**src/rtl/prog_pkg.sv**
```systemverilog
// prog_pkg: definitions shared by the program FIFO and its read-side consumer.
//   state_t        : reader state encoding (IDLE, LOAD, ISSUE)
//   CNT_WIDTH_DEF  : default width of the repeat count / repetition index
//   ENTRIES_W      : width of the completed-entry counter
package prog_pkg;

  typedef enum logic [1:0] {
    IDLE  = 2'd0,
    LOAD  = 2'd1,
    ISSUE = 2'd2
  } state_t;

  localparam int CNT_WIDTH_DEF = 8;
  localparam int ENTRIES_W     = 16;

endpackage

```
**src/rtl/prog_reader.sv**
```systemverilog
// prog_reader: pops {word, repeat count} entries from the program FIFO and
// replays each word `count` times on a valid/ready stream.
// Ports:
//   clk, reset (sync, active-low)
//   enable        : allows fetching new entries (never aborts one in progress)
//   flush         : drops the current entry, returns to IDLE (highest priority)
//   fifo_q/fifo_cnt/fifo_empty : FIFO tail view;  fifo_pop : one-cycle pop strobe
//   out_valid/out_ready/out_data/out_idx/out_last : replay stream
//   err_zero      : sticky, a zero-count entry was popped
//   entries_done  : number of fully issued entries (wraps)
module prog_reader
  import prog_pkg::*;
#(
  parameter int D_WIDTH   = 31,
  parameter int CNT_WIDTH = CNT_WIDTH_DEF
) (
  input  logic                 clk,
  input  logic                 reset,
  input  logic                 enable,
  input  logic                 flush,
  input  logic [D_WIDTH-1:0]   fifo_q,
  input  logic [CNT_WIDTH-1:0] fifo_cnt,
  input  logic                 fifo_empty,
  output logic                 fifo_pop,
  output logic                 out_valid,
  input  logic                 out_ready,
  output logic [D_WIDTH-1:0]   out_data,
  output logic [CNT_WIDTH-1:0] out_idx,
  output logic                 out_last,
  output logic                 err_zero,
  output logic [ENTRIES_W-1:0] entries_done
);

  localparam logic [CNT_WIDTH-1:0] CNT_ONE  = CNT_WIDTH'(1);
  localparam logic [ENTRIES_W-1:0] DONE_ONE = ENTRIES_W'(1);

  state_t               r_state;
  state_t               w_state_next;
  logic [D_WIDTH-1:0]   r_data;
  logic [CNT_WIDTH-1:0] r_cnt;
  logic [CNT_WIDTH-1:0] r_rep;
  logic                 r_err;
  logic [ENTRIES_W-1:0] r_done;
  logic                 w_last;
  logic                 w_hs;
  logic                 w_fetch;

  // r_cnt is non-zero whenever ISSUE is active, so cnt-1 never underflows there.
  assign w_last    = (r_state == ISSUE) && (r_rep == (r_cnt - CNT_ONE));
  assign w_hs      = (r_state == ISSUE) && out_ready;
  assign w_fetch   = enable && !fifo_empty;

  assign out_valid    = (r_state == ISSUE);
  assign out_data     = r_data;
  assign out_idx      = r_rep;
  assign out_last     = w_last;
  assign err_zero     = r_err;
  assign entries_done = r_done;

  always_ff @(posedge clk) begin
    if (!reset) begin
      r_state <= IDLE;
    end else begin
      r_state <= w_state_next;
    end
  end

  always_comb begin
    w_state_next = r_state;
    fifo_pop     = 1'b0;
    case (r_state)
      IDLE: begin
        if (w_fetch) begin
          w_state_next = LOAD;
        end
      end
      LOAD: begin
        // The tail cannot drain without our pop, but guard anyway so a pop
        // is never issued against an empty FIFO.
        if (!fifo_empty) begin
          fifo_pop     = 1'b1;
          w_state_next = (fifo_cnt == '0) ? IDLE : ISSUE;
        end else begin
          w_state_next = IDLE;
        end
      end
      ISSUE: begin
        if (w_hs && w_last) begin
          w_state_next = w_fetch ? LOAD : IDLE;
        end
      end
      default: w_state_next = IDLE;
    endcase
    if (flush) begin
      w_state_next = IDLE;
      fifo_pop     = 1'b0;
    end
  end

  // fifo_pop already folds in flush, so a flushed LOAD captures nothing.
  always_ff @(posedge clk) begin
    if (!reset) begin
      r_data <= '0;
      r_cnt  <= '0;
      r_rep  <= '0;
      r_err  <= 1'b0;
      r_done <= '0;
    end else if (fifo_pop) begin
      r_data <= fifo_q;
      r_cnt  <= fifo_cnt;
      r_rep  <= '0;
      if (fifo_cnt == '0) begin
        r_err <= 1'b1;
      end
    end else if (w_hs && !flush) begin
      if (w_last) begin
        r_done <= r_done + DONE_ONE;
      end else begin
        r_rep <= r_rep + CNT_ONE;
      end
    end
  end

endmodule

```
**config.mk**
```make
export PLATFORM = asap7
export DESIGN_NAME = prog_reader
export DESIGN_NICKNAME = d
export VERILOG_FILES = /design/src/rtl/prog_pkg.sv /design/src/rtl/prog_reader.sv
export SDC_FILE = /design/constraint.sdc
export NUM_CORES = 1
export LEC_CHECK = 0
export BUFFER_PORTS_ARGS = -buffer_cell BUFx4_ASAP7_75t_R
export CORE_ASPECT_RATIO = 0.9
export CORE_UTILIZATION = 25
export CORNER = TC
export CTS_CLUSTER_DIAMETER = 15
export DETAILED_ROUTE_END_ITERATION = 6
export GPL_ROUTABILITY_DRIVEN = 0
export PLACE_DENSITY = 0.48
export SLEW_MARGIN = 20
export SYNTH_ARGS = -nofsm -noshare
export SYNTH_HDL_FRONTEND = slang
export SYNTH_SLANG_ARGS = --single-unit
```
**constraint.sdc**
```tcl
# times in ps, capacitances in fF
create_clock -name clk -period 410 [get_ports clk]
set_input_delay 41 -clock clk [delete_from_list [all_inputs] [get_ports clk]]
set_output_delay 41 -clock clk [all_outputs]
set_load 5 [all_outputs]
```
# Yosys cells after proc, flatten, opt, wreduce, memory -nomap -nowiden

Cells that the tools add are included.

Add/sub/neg operators: 3
Multipliers: 0
Divide/modulo/power cells: 0
$lt $le $gt $ge: 0
Equal/unequal tests: 5
Shift operators: 0
Mux-type cells: 9
Bitwise operators: 3
Reductions and logical operators: 15

Operators with widths:

| operator                | number |
|---|---|
| $add A16 B1 Y16 const B | 1 |
| $add A8 B1 Y8 const B   | 1 |
| $eq A8 B8 Y1            | 1 |
| $logic_not A8 Y1        | 1 |
| $mux W2                 | 4 |
| $sub A8 B1 Y8 const B   | 1 |
| $pmux W2 S3             | 1 |
| $reduce_and A2 Y1       | 3 |
| $logic_and A1 B1 Y1     | 5 |
| $mux W1                 | 4 |
| $reduce_or A2 Y1        | 2 |
| $not A1 Y1              | 3 |
| $reduce_and A3 Y1       | 1 |
| $eq A2 B1 Y1 const B    | 1 |
| $eq A2 B2 Y1 const B    | 1 |
| $logic_not A1 Y1        | 2 |
| $logic_not A2 Y1        | 1 |
| $ne A2 B1 Y1 const B    | 1 |
| $ne A2 B2 Y1 const B    | 1 |

Bits in registers: 66
Latch bits: 0
RAM bits: 0
Bits in read-only memories: 0
Input bits: 45
Word-level logic and storage cells: 41
Memories: 0

# Logic depth before layout (Yosys ltp)

Gate-level depths: netlist (run 1).

Depth after elaboration: 6
Gate-level depth with buffers: 8

# Least setup slack after synthesis (run 1)

No wires, ideal clock.

Path kind: flip-flop to flip-flop
From: reg r_cnt[3]
To: reg r_done[5], in the netlist entries_done[5]
Library setup time: 20.3 ps
Arrival time: 318.1 ps
Required time: 389.7 ps
Path slack: 71.6 ps
Cell stages (with the launch flop): 8
Path buffers: 1
Clock period less this slack: 338.4 ps
Cell sequence: DFFHQNx1 AND5x2 XNOR2x2 AO21x2 OR5x1 BUFx3 OAI21x1 AND3x1

Word-level cells in the longest chain between the ends: 4

RTL lines:

| item                        | RTL line           | source |
|---|---|---|
| start, declared             | prog_reader.sv:40  | `logic [CNT_WIDTH-1:0] r_cnt;` |
| start signal, assigned      | prog_reader.sv:110 | `r_cnt <= fifo_cnt;` |
| $sub A8 B1 Y8               | prog_reader.sv:49  | `assign w_last = (r_state == ISSUE) && (r_rep == (r_cnt - CNT_ONE));` |
| $eq A8 B8 Y1                | prog_reader.sv:49  |  |
| $logic_and A1 B1 Y1         | prog_reader.sv:49  |  |
| $reduce_and A3 Y1 (no line) | -                  |  |
| end signal, assigned        | prog_reader.sv:117 | `r_done <= r_done + DONE_ONE;` |
| end, declared               | prog_reader.sv:43  | `logic [ENTRIES_W-1:0] r_done;` |

No other way between the ends.
A chain may end at the register's enable or synchronous reset.

# Worst setup path in the final report (run 1)

From: reg r_rep[3], in the netlist out_idx[3]
To: out out_last

Word-level cells in the longest chain between the ends: 2

RTL lines:

| item                   | RTL line           | source |
|---|---|---|
| start, declared        | prog_reader.sv:41  | `logic [CNT_WIDTH-1:0] r_rep;` |
| start signal, assigned | prog_reader.sv:119 | `r_rep <= r_rep + CNT_ONE;` |
| $eq A8 B8 Y1           | prog_reader.sv:49  |  |
| $logic_and A1 B1 Y1    | prog_reader.sv:49  |  |
| end, declared          | prog_reader.sv:29  | `output logic out_last,` |

No other way between the ends.

==> results.sh, run 1 <==
export IMPL_yosys_area_top_type_share_pct=40.21
export IMPL_first_global_vias=3517
export IMPL_timing_setup_tns_ps=0
export IMPL_rr_endpoint="entries_done[11]"
export IMPL_ctsHoldBuffers=0
export IMPL_cts_tree="built"
export IMPL_ys_ff_latch=66
export IMPL_r2r_start="r_cnt[3]"
export IMPL_drc=0
export IMPL_drive_above_1_share_pct=48.63
export IMPL_setup_viol=0
export IMPL_grt_busiest_layer="M2"
export IMPL_path_class="flip-flop to output pin"
export IMPL_final_cell_mix="BUFx4 (112), INVx1 (66), DFFHQNx1 (66)"
export IMPL_initialDrtViolationCount=92
export IMPL_wirelength_um=1120
export IMPL_synth_yosys_seq_area_share_pct=40.21
export IMPL_worstHoldPathCells=2
export IMPL_fin_cells=571
export IMPL_diodes=0
export IMPL_place_area_um2=59.71
export IMPL_initial_core_util_pct=25.43
export IMPL_hold_path_end="r_state[0]"
export IMPL_cts_buffers=9
export IMPL_ff2ff_setup_slack_ps=43
export IMPL_clk_latency_ps=63
export IMPL_gr_total_overflow=0
export IMPL_hp_class="input port to flip-flop"
export IMPL_min_delay_start="enable"
export IMPL_relSlewSlack_pct=63.68
export IMPL_clk_pin_slew_ps=24
export IMPL_dp_hpwl_um=821.8
export IMPL_maxSlewViolCount=0
export IMPL_postRouteAntennaNets=0
export IMPL_die_y_um=15.13
export IMPL_status="complete, no violations"
export IMPL_syn_mean_instance_area_um2=0.1276
export IMPL_cts_setup_buffers=0
export IMPL_rsz0062_at_grt="false"
export IMPL_use_m4_pct=4.045
export IMPL_cts_htree_levels=3
export IMPL_final_cell_area_um2=61.66
export IMPL_design_core_area_um2=188.3
export IMPL_cp_start_kind="flip-flop"
export IMPL_dr_pass1_iters=4
export IMPL_ir_drop_mv=2.260
export IMPL_grt_use_m3_pct=9.421
export IMPL_track_usage_pct=5.531
export IMPL_mostFrequentLayoutCell="BUFx4"
export IMPL_dr_total_vias=3616
export IMPL_grt_pass1_wl_um=1753
export IMPL_dieArea_um2=250.9
export IMPL_synth_cells=375
export IMPL_layout_setup_ws_ps=35.26
export IMPL_synth_area_leaders="DFFHQNx1 (40%), OA211x2 (12%), OR2x2 (6.2%)"
export IMPL_mappedNetlistNets=420
export IMPL_ios=104
export IMPL_fin_nets=515
export IMPL_vias_per_cell=6.333
export IMPL_numPortBuffers=103
export IMPL_cts_resized=0
export IMPL_tightest_slew_ps=116.2
export IMPL_end_kind="output pin"
export IMPL_grt_use_m2_pct=11.60
export IMPL_finClkSkew_ps=3.556
export IMPL_timing_hold_ws_ps=6.746
export IMPL_finalPower_mw=0.3772
export IMPL_clockBufferDepth=2
export IMPL_syn_area_um2=47.87
export IMPL_area_delta_synth_final_pct=28.82
export IMPL_cellLeakagePower_nw=66.95
export IMPL_r2r_cells=6
export IMPL_dpl_cell_count=555
export IMPL_period_needed_ps=374.7
export IMPL_die_w_um=16.59
export IMPL_cp_required_ps=369
export IMPL_synth_largest_area_cell="DFFHQNx1"
export IMPL_grt_start_max_net_pins=63
export IMPL_synth_distinct_cells=32
export IMPL_min_period_over_period_pct=91.40
export IMPL_cp_max_fo=8
export IMPL_cts_sinks=66
export IMPL_final_hold_violation_count=0
export IMPL_preCtsSetupSlack_ps=41.37
export IMPL_clock_tree_root_cell="BUFx4"
export IMPL_ys_warn_count=1
export IMPL_routedWlPerCell_um=1.961
export IMPL_fin_util_pct=32.75
export IMPL_cp_arrival_ps=334
export IMPL_rows=48
export IMPL_max_freq_mhz=2668
export IMPL_max_cap_viol_count=0
export IMPL_powerDensity_nw_per_um2=6118
## cell type report
class	count	area, µm²
well taps	96	2.799
multi-input cells	222	24.03
fillers	912	126.6
inverters	66	2.887
repair buffers	105	10.75
flip-flops and latches	66	19.25
clock buffers	11	1.560
clock inverters	5	0.3937
## worst max path at each step
stage	slack, ps	depth (start not counted)	from	endpoint
final	35	5	out_idx[3]	out_last
after global routing	24	5	out_idx[3]	out_last
after CTS	35	5	r_cnt[3]	out_last
after detailed placement	41	6	r_cnt[3]	r_state[0]
after global placement	47	6	r_cnt[0]	r_state[0]
after floorplan	72	7	r_cnt[3]	entries_done[5]
## sequential cells by signal, indices dropped and copies added, names as in the netlist
| signal | cells |
|---|---|
| out_data | 31 |
| entries_done | 16 |
| err_zero | 1 |
| out_idx | 8 |
| r_state | 2 |
| r_cnt | 8 |
## logic make-up after synthesis
| kind of cell | Yosys count | synth area share [%] |
|---|---|---|
| AOI/OAI and AO/OA | 83 | 20.68 |
| xor gates and xnor gates | 13 | 4.386 |
| buffers and inverters | 87 | 9.595 |
| DFF | 66 | 40.21 |
| and+or+nand+nor | 126 | 25.13 |
## worst max-delay path: stages (launching register included)
cell and delay [ps]:
DFFHQNx1 86, XOR2x1 33, AND5x1 47, AO211x2 33
AND4x1 37, BUFx4 33
## cell usage after synthesis
cell type,instances
OAI21x1,8
AND5x2,1
AO31x2,3
AND3x1,17
BUFx6f,1
BUFx2,15
OA211x2,48
AO211x2,2
AND4x1,6
OR5x1,5
AO21x2,2
AND2x2,6
OR3x1,17
INVx1,66
OR2x2,34
OR4x1,13
XNOR2x2,8
OA21x2,1
XOR2x2,4
AO21x1,15
XOR2x1,1
BUFx4f,1
AOI21x1,2
DFFHQNx1,66
NOR3x1,1
NOR2x1,8
BUFx3,4
AND5x1,5
NAND3x1,2
OR3x2,1
AOI211x1,2
NAND2x1,10
## where the power goes
group	internal, mW	leakage (nW)	switching [mW]
clock	0.0792	2.53	0.0761
combinational	0.0170	50.0	0.0123
sequential	0.192	14.5	0.000973
total	0.288	66.9	0.0894
## layer usage
metal	routed length (µm)	up-vias
M1	-	1477
M2	457	1889
M3	462	199
M4	140	51
M5	60	0
M6	0	0
M7	0	-
Power figures use the tool's default switching activity.
==> run 2, diff against run 1 <==
--- a/config.mk
+++ b/config.mk
@@ -7,12 +7,12 @@
 export LEC_CHECK = 0
 export BUFFER_PORTS_ARGS = -buffer_cell BUFx4_ASAP7_75t_R
 export CORE_ASPECT_RATIO = 0.9
-export CORE_UTILIZATION = 25
+export CORE_UTILIZATION = 53
 export CORNER = TC
 export CTS_CLUSTER_DIAMETER = 15
 export DETAILED_ROUTE_END_ITERATION = 6
 export GPL_ROUTABILITY_DRIVEN = 0
-export PLACE_DENSITY = 0.48
+export PLACE_DENSITY = 0.83
 export SLEW_MARGIN = 20
 export SYNTH_ARGS = -nofsm -noshare
 export SYNTH_HDL_FRONTEND = slang
==> results.sh, run 2 (synthesized netlist as in run 1, its figures left out) <==
export IMPL_path_class="flip-flop to output pin"
export IMPL_dp_hpwl_um=735.7
export IMPL_cp_cell_sequence="AND5x2 -> AND3x1 -> XNOR2x2 -> AND4x1 -> BUFx4"
export IMPL_final_cell_mix="BUFx4 (103), INVx1 (66), DFFHQNx1 (66)"
export IMPL_cp_slowest_cell="DFFHQNx1"
export IMPL_layout_setup_ws_ps=38.35
export IMPL_comb_power_share_pct=7.8
export IMPL_final_hold_violation_count=0
export IMPL_path_delay_family="simple AND/OR/NAND/NOR gates"
export IMPL_timing_setup_tns_ps=0
export IMPL_powerDensity_nw_per_um2=6174
export IMPL_preCtsSetupSlack_ps=42.27
export IMPL_cp_max_fo=7
export IMPL_n_fill_cell=490
export IMPL_period_needed_ps=371.7
export IMPL_end_kind="output pin"
export IMPL_maxSlewViolCount=0
export IMPL_power_internal_mw=0.2910
export IMPL_max_cap_viol_count=0
export IMPL_grt_start_max_net_pins=63
export IMPL_initialDrtViolationCount=141
export IMPL_ios=104
export IMPL_postRouteAntennaNets=0
export IMPL_die_w_um=12.02
export IMPL_ir_drop_mv=2.458
export IMPL_p_seq_share_pct=50.8
export IMPL_hp_class="input port to flip-flop"
export IMPL_cts_sinks=66
export IMPL_grt_use_m3_pct=16.54
export IMPL_first_global_vias=3555
export IMPL_cp_start_kind="flip-flop"
export IMPL_initial_core_util_pct=53.78
export IMPL_cp_arrival_ps=331
export IMPL_drc=0
export IMPL_numPortBuffers=103
export IMPL_vias_per_cell=6.818
export IMPL_area_delta_synth_final_pct=27.90
export IMPL_track_usage_pct=8.946
export IMPL_gr_total_overflow=0
export IMPL_cellLeakagePower_nw=67.29
export IMPL_mostFrequentLayoutCell="BUFx4"
export IMPL_cts_tree="built"
export IMPL_tightest_slew_ps=109.9
export IMPL_largest_reg_flops=31
export IMPL_clk_latency_ps=65
export IMPL_power_switching_mw=0.08697
export IMPL_dr_pass1_iters=3
export IMPL_clock_tree_root_cell="BUFx2"
export IMPL_dieArea_um2=132.4
export IMPL_fin_nets=517
export IMPL_grt_busiest_layer="M2"
export IMPL_diodes=0
export IMPL_final_cell_area_um2=61.22
export IMPL_place_area_um2=58.92
export IMPL_wirelength_um=964
export IMPL_relSlewSlack_pct=65.65
export IMPL_rows=33
export IMPL_clockBufferDepth=2
export IMPL_switching_share_pct=23.01
export IMPL_use_m4_pct=5.938
export IMPL_status="complete, no violations"
export IMPL_rsz0062_at_grt="false"
export IMPL_clkPwrFrac_pct=41.4
export IMPL_clk_pin_slew_ps=37
export IMPL_drive_above_1_share_pct=48.85
export IMPL_max_freq_mhz=2691
export IMPL_routedWlPerCell_um=1.775
export IMPL_cp_num_buf_inv=1
export IMPL_min_period_over_period_pct=90.65
export IMPL_finClkSkew_ps=6.589
export IMPL_cts_buffers=9
export IMPL_setup_viol=0
export IMPL_grt_pass1_wl_um=1573
export IMPL_grt_use_m2_pct=18.42
export IMPL_cts_htree_levels=3
export IMPL_die_y_um=11.02
export IMPL_cp_slowest_stage_delay_ps=86
export IMPL_cp_required_ps=369
export IMPL_design_core_area_um2=89.01
export IMPL_dr_total_vias=3702
[run 2: metrics by stage]
stage	std cells	total power, mW	hold WS (ps)	util, %
final	543	0.3780	6.882	68.78
after global routing	543	0.3855	1.914	68.78
after floorplan	375	0.2153	50.56	-
after detailed placement	526	0.2301	68.11	66.19
after global placement	526	0.2297	68.27	66.19
after CTS	542	0.3793	0.6039	68.70
[run 2: power by group through the flow]
stage	Sequential (mW)	Combinational [mW]	Clock [mW]
after floorplan	0.201	0.0146	0
after global placement	0.201	0.0288	0
after detailed placement	0.201	0.0292	0
after CTS	0.192	0.0293	0.158
after global routing	0.192	0.0304	0.163
final	0.192	0.0293	0.157
[run 2: final timing paths]
path                   start          to  slack [ps]  depth (start not counted)
setup / recovery    r_cnt[0]    out_last          38                          5
hold / removal    fifo_empty  r_state[0]           7                          3
setup reg to reg    r_cnt[0]  r_state[0]          39                          6
hold reg to reg     err_zero    err_zero          67                          2
[run 2: area by class of cell]
type	instances	area, µm²	share of cell area, %
Clock inverter	3	0.4666	0.7621
Inverter	66	2.887	4.715
Multi-Input combinational cell	222	24.03	39.25
Timing Repair Buffer	107	10.91	17.81
Sequential cell	66	19.25	31.44
Tap cell	66	1.925	3.144
Clock buffer	13	1.764	2.882
[run 2: metal layers]
layer / routed length (µm) / up-vias
M5: 38 / 0
M2: 363 / 1921
M3: 424 / 250
M6: 0 / 0
M4: 139 / 51
M7: 0 / -
M1: - / 1480
[run 2: repair_timing]
action                                  4_1_cts  5_1_grt
endpoints found under the setup margin        0        0
resized for setup                             0        0
setup buffers                                 0        0
hold buffers                                  0        1
hold endpoints to repair                      0        1
[run 2: worst min-delay path: stages]
cell and delay [ps]:
BUFx4 20, INVx1 9, AND5x1 21
==> run 3, diff against run 2 <==
--- a/config.mk
+++ b/config.mk
@@ -6,7 +6,6 @@
 export NUM_CORES = 1
 export LEC_CHECK = 0
 export BUFFER_PORTS_ARGS = -buffer_cell BUFx4_ASAP7_75t_R
-export CORE_ASPECT_RATIO = 0.9
 export CORE_UTILIZATION = 53
 export CORNER = TC
 export CTS_CLUSTER_DIAMETER = 15
==> results.sh, run 3 (synthesized netlist as in run 1, its figures left out) <==
export IMPL_status="complete, no violations"
export IMPL_clock_tree_root_cell="BUFx2"
export IMPL_cts_resized=0
export IMPL_dp_hpwl_um=722.9
export IMPL_drc=0
export IMPL_finClkSkew_ps=5.910
export IMPL_rows=34
export IMPL_fin_nets=515
export IMPL_period_needed_ps=372.3
export IMPL_tightest_slew_ps=124.7
export IMPL_cp_required_ps=458
export IMPL_dr_pass1_iters=4
export IMPL_hp_class="input port to flip-flop"
export IMPL_rr_endpoint="r_state[0]"
export IMPL_min_delay_start="enable"
export IMPL_powerDensity_nw_per_um2=6148
export IMPL_cp_max_fo=13
export IMPL_drive_above_1_share_pct=48.63
export IMPL_relSlewSlack_pct=61.03
export IMPL_cp_arrival_ps=420
export IMPL_diodes=0
export IMPL_layout_setup_ws_ps=37.66
export IMPL_n_fill_cell=495
export IMPL_routed_wl_m4_um=131
export IMPL_max_cap_viol_count=0
export IMPL_vias_per_cell=6.643
export IMPL_gr_total_overflow=0
export IMPL_route_m3_wl_um=438
export IMPL_end_kind="flip-flop"
export IMPL_setup_viol=0
export IMPL_final_hold_violation_count=0
export IMPL_die_y_um=11.50
export IMPL_path_delay_family="simple AND/OR/NAND/NOR gates"
export IMPL_cp_cell_sequence="AND5x2 -> AND3x1 -> XNOR2x2 -> AND5x1 -> AO21x1 -> AND5x1"
export IMPL_cellLeakagePower_nw=66.73
export IMPL_cts_sinks=66
export IMPL_ctsHoldBuffers=0
export IMPL_cp_start_kind="flip-flop"
export IMPL_preCtsSetupSlack_ps=42.07
export IMPL_r2r_start="r_cnt[3]"
export IMPL_initialDrtViolationCount=123
export IMPL_max_freq_mhz=2686
export IMPL_rsz0062_at_grt="false"
export IMPL_initial_core_util_pct=55.18
export IMPL_min_period_over_period_pct=90.81
export IMPL_ios=104
export IMPL_design_core_area_um2=86.75
export IMPL_dr_total_vias=3607
export IMPL_cts_buffers=9
export IMPL_path_class="flip-flop to flip-flop"
export IMPL_drt_m2_wl_um=350
export IMPL_clockBufferDepth=2
export IMPL_die_w_um=11.50
export IMPL_ff2ff_setup_slack_ps=38
export IMPL_routedWlPerCell_um=1.777
export IMPL_dieArea_um2=132.3
export IMPL_cp_common_cell="AND5x1"
export IMPL_area_delta_synth_final_pct=26.99
export IMPL_worstHoldPathCells=2
export IMPL_cp_num_buf_inv=0
export IMPL_first_global_vias=3521
export IMPL_track_usage_pct=8.889
export IMPL_largest_reg_flops=31
export IMPL_wirelength_um=965
export IMPL_clk_latency_ps=63
export IMPL_numPortBuffers=103
export IMPL_cts_setup_buffers=0
export IMPL_ir_drop_mv=2.670
export IMPL_cp_slowest_cell="AND5x1"
export IMPL_hold_path_end="r_state[0]"
export IMPL_cts_tree="built"
export IMPL_mostFrequentLayoutCell="BUFx4"
export IMPL_r2r_cells=6
export IMPL_cts_htree_levels=3
export IMPL_cp_slowest_stage_delay_ps=82
export IMPL_maxSlewViolCount=0
export IMPL_postRouteAntennaNets=0
export IMPL_grt_pass1_wl_um=1574
export IMPL_grt_start_max_net_pins=63
export IMPL_clk_pin_slew_ps=33
export IMPL_timing_setup_tns_ps=0
export IMPL_final_cell_mix="BUFx4 (103), INVx1 (66), DFFHQNx1 (66)"
run 3: worst max path at each step:
stage                        start              end  slack [ps]  depth (start not counted)
after floorplan           r_cnt[3]  entries_done[5]          72                          7
after global placement    r_cnt[0]       r_state[0]          50                          6
after detailed placement  r_cnt[0]       r_state[0]          42                          6
after CTS                 r_cnt[3]         out_last          39                          5
after global routing      r_cnt[0]         out_last          28                          5
final                     r_cnt[3]       r_state[0]          38                          6
run 3: layer usage:
metal	vias to the layer above	track usage (%)	share of wire, %
M2	1847	18.71	36
M3	232	16.62	45
M5	0	3.277	4.7
M1	1476	-	-
M6	0	0	0
M4	52	5.320	14
M7	-	0	0
run 3: power by group:
part,total (mW),switching [mW],internal (mW)
sequential,0.192,0.000970,0.191
combinational,0.0291,0.0121,0.0170
clock,0.152,0.0697,0.0827
total,0.374,0.0828,0.291
run 3: final cells by class:
cell class	count	area [µm²]	share of cell area (%)
flip-flops and latches	66	19.25	31.66
repair buffers	105	10.69	17.58
clock inverters	1	0.1021	0.1679
clock buffers	15	1.852	3.046
inverters	66	2.887	4.749
well taps	68	1.983	3.262
multi-input cells	222	24.03	39.53
run 3: per-stage QoR:
stage          std cells  area, µm²  power [mW]  utilization (%)  hold WS (ps)
2_1_floorplan        375      47.87      0.2153                -         50.56
3_5_place_dp         527      58.83      0.2300            67.82         68.05
4_1_cts              543      60.78      0.3747            70.07         4.205
6_report             543      60.78      0.3737            70.07         6.041
5_1_grt              543      60.78      0.3813            70.07        0.1586
3_3_place_gp         527      58.83      0.2296            67.82         68.30
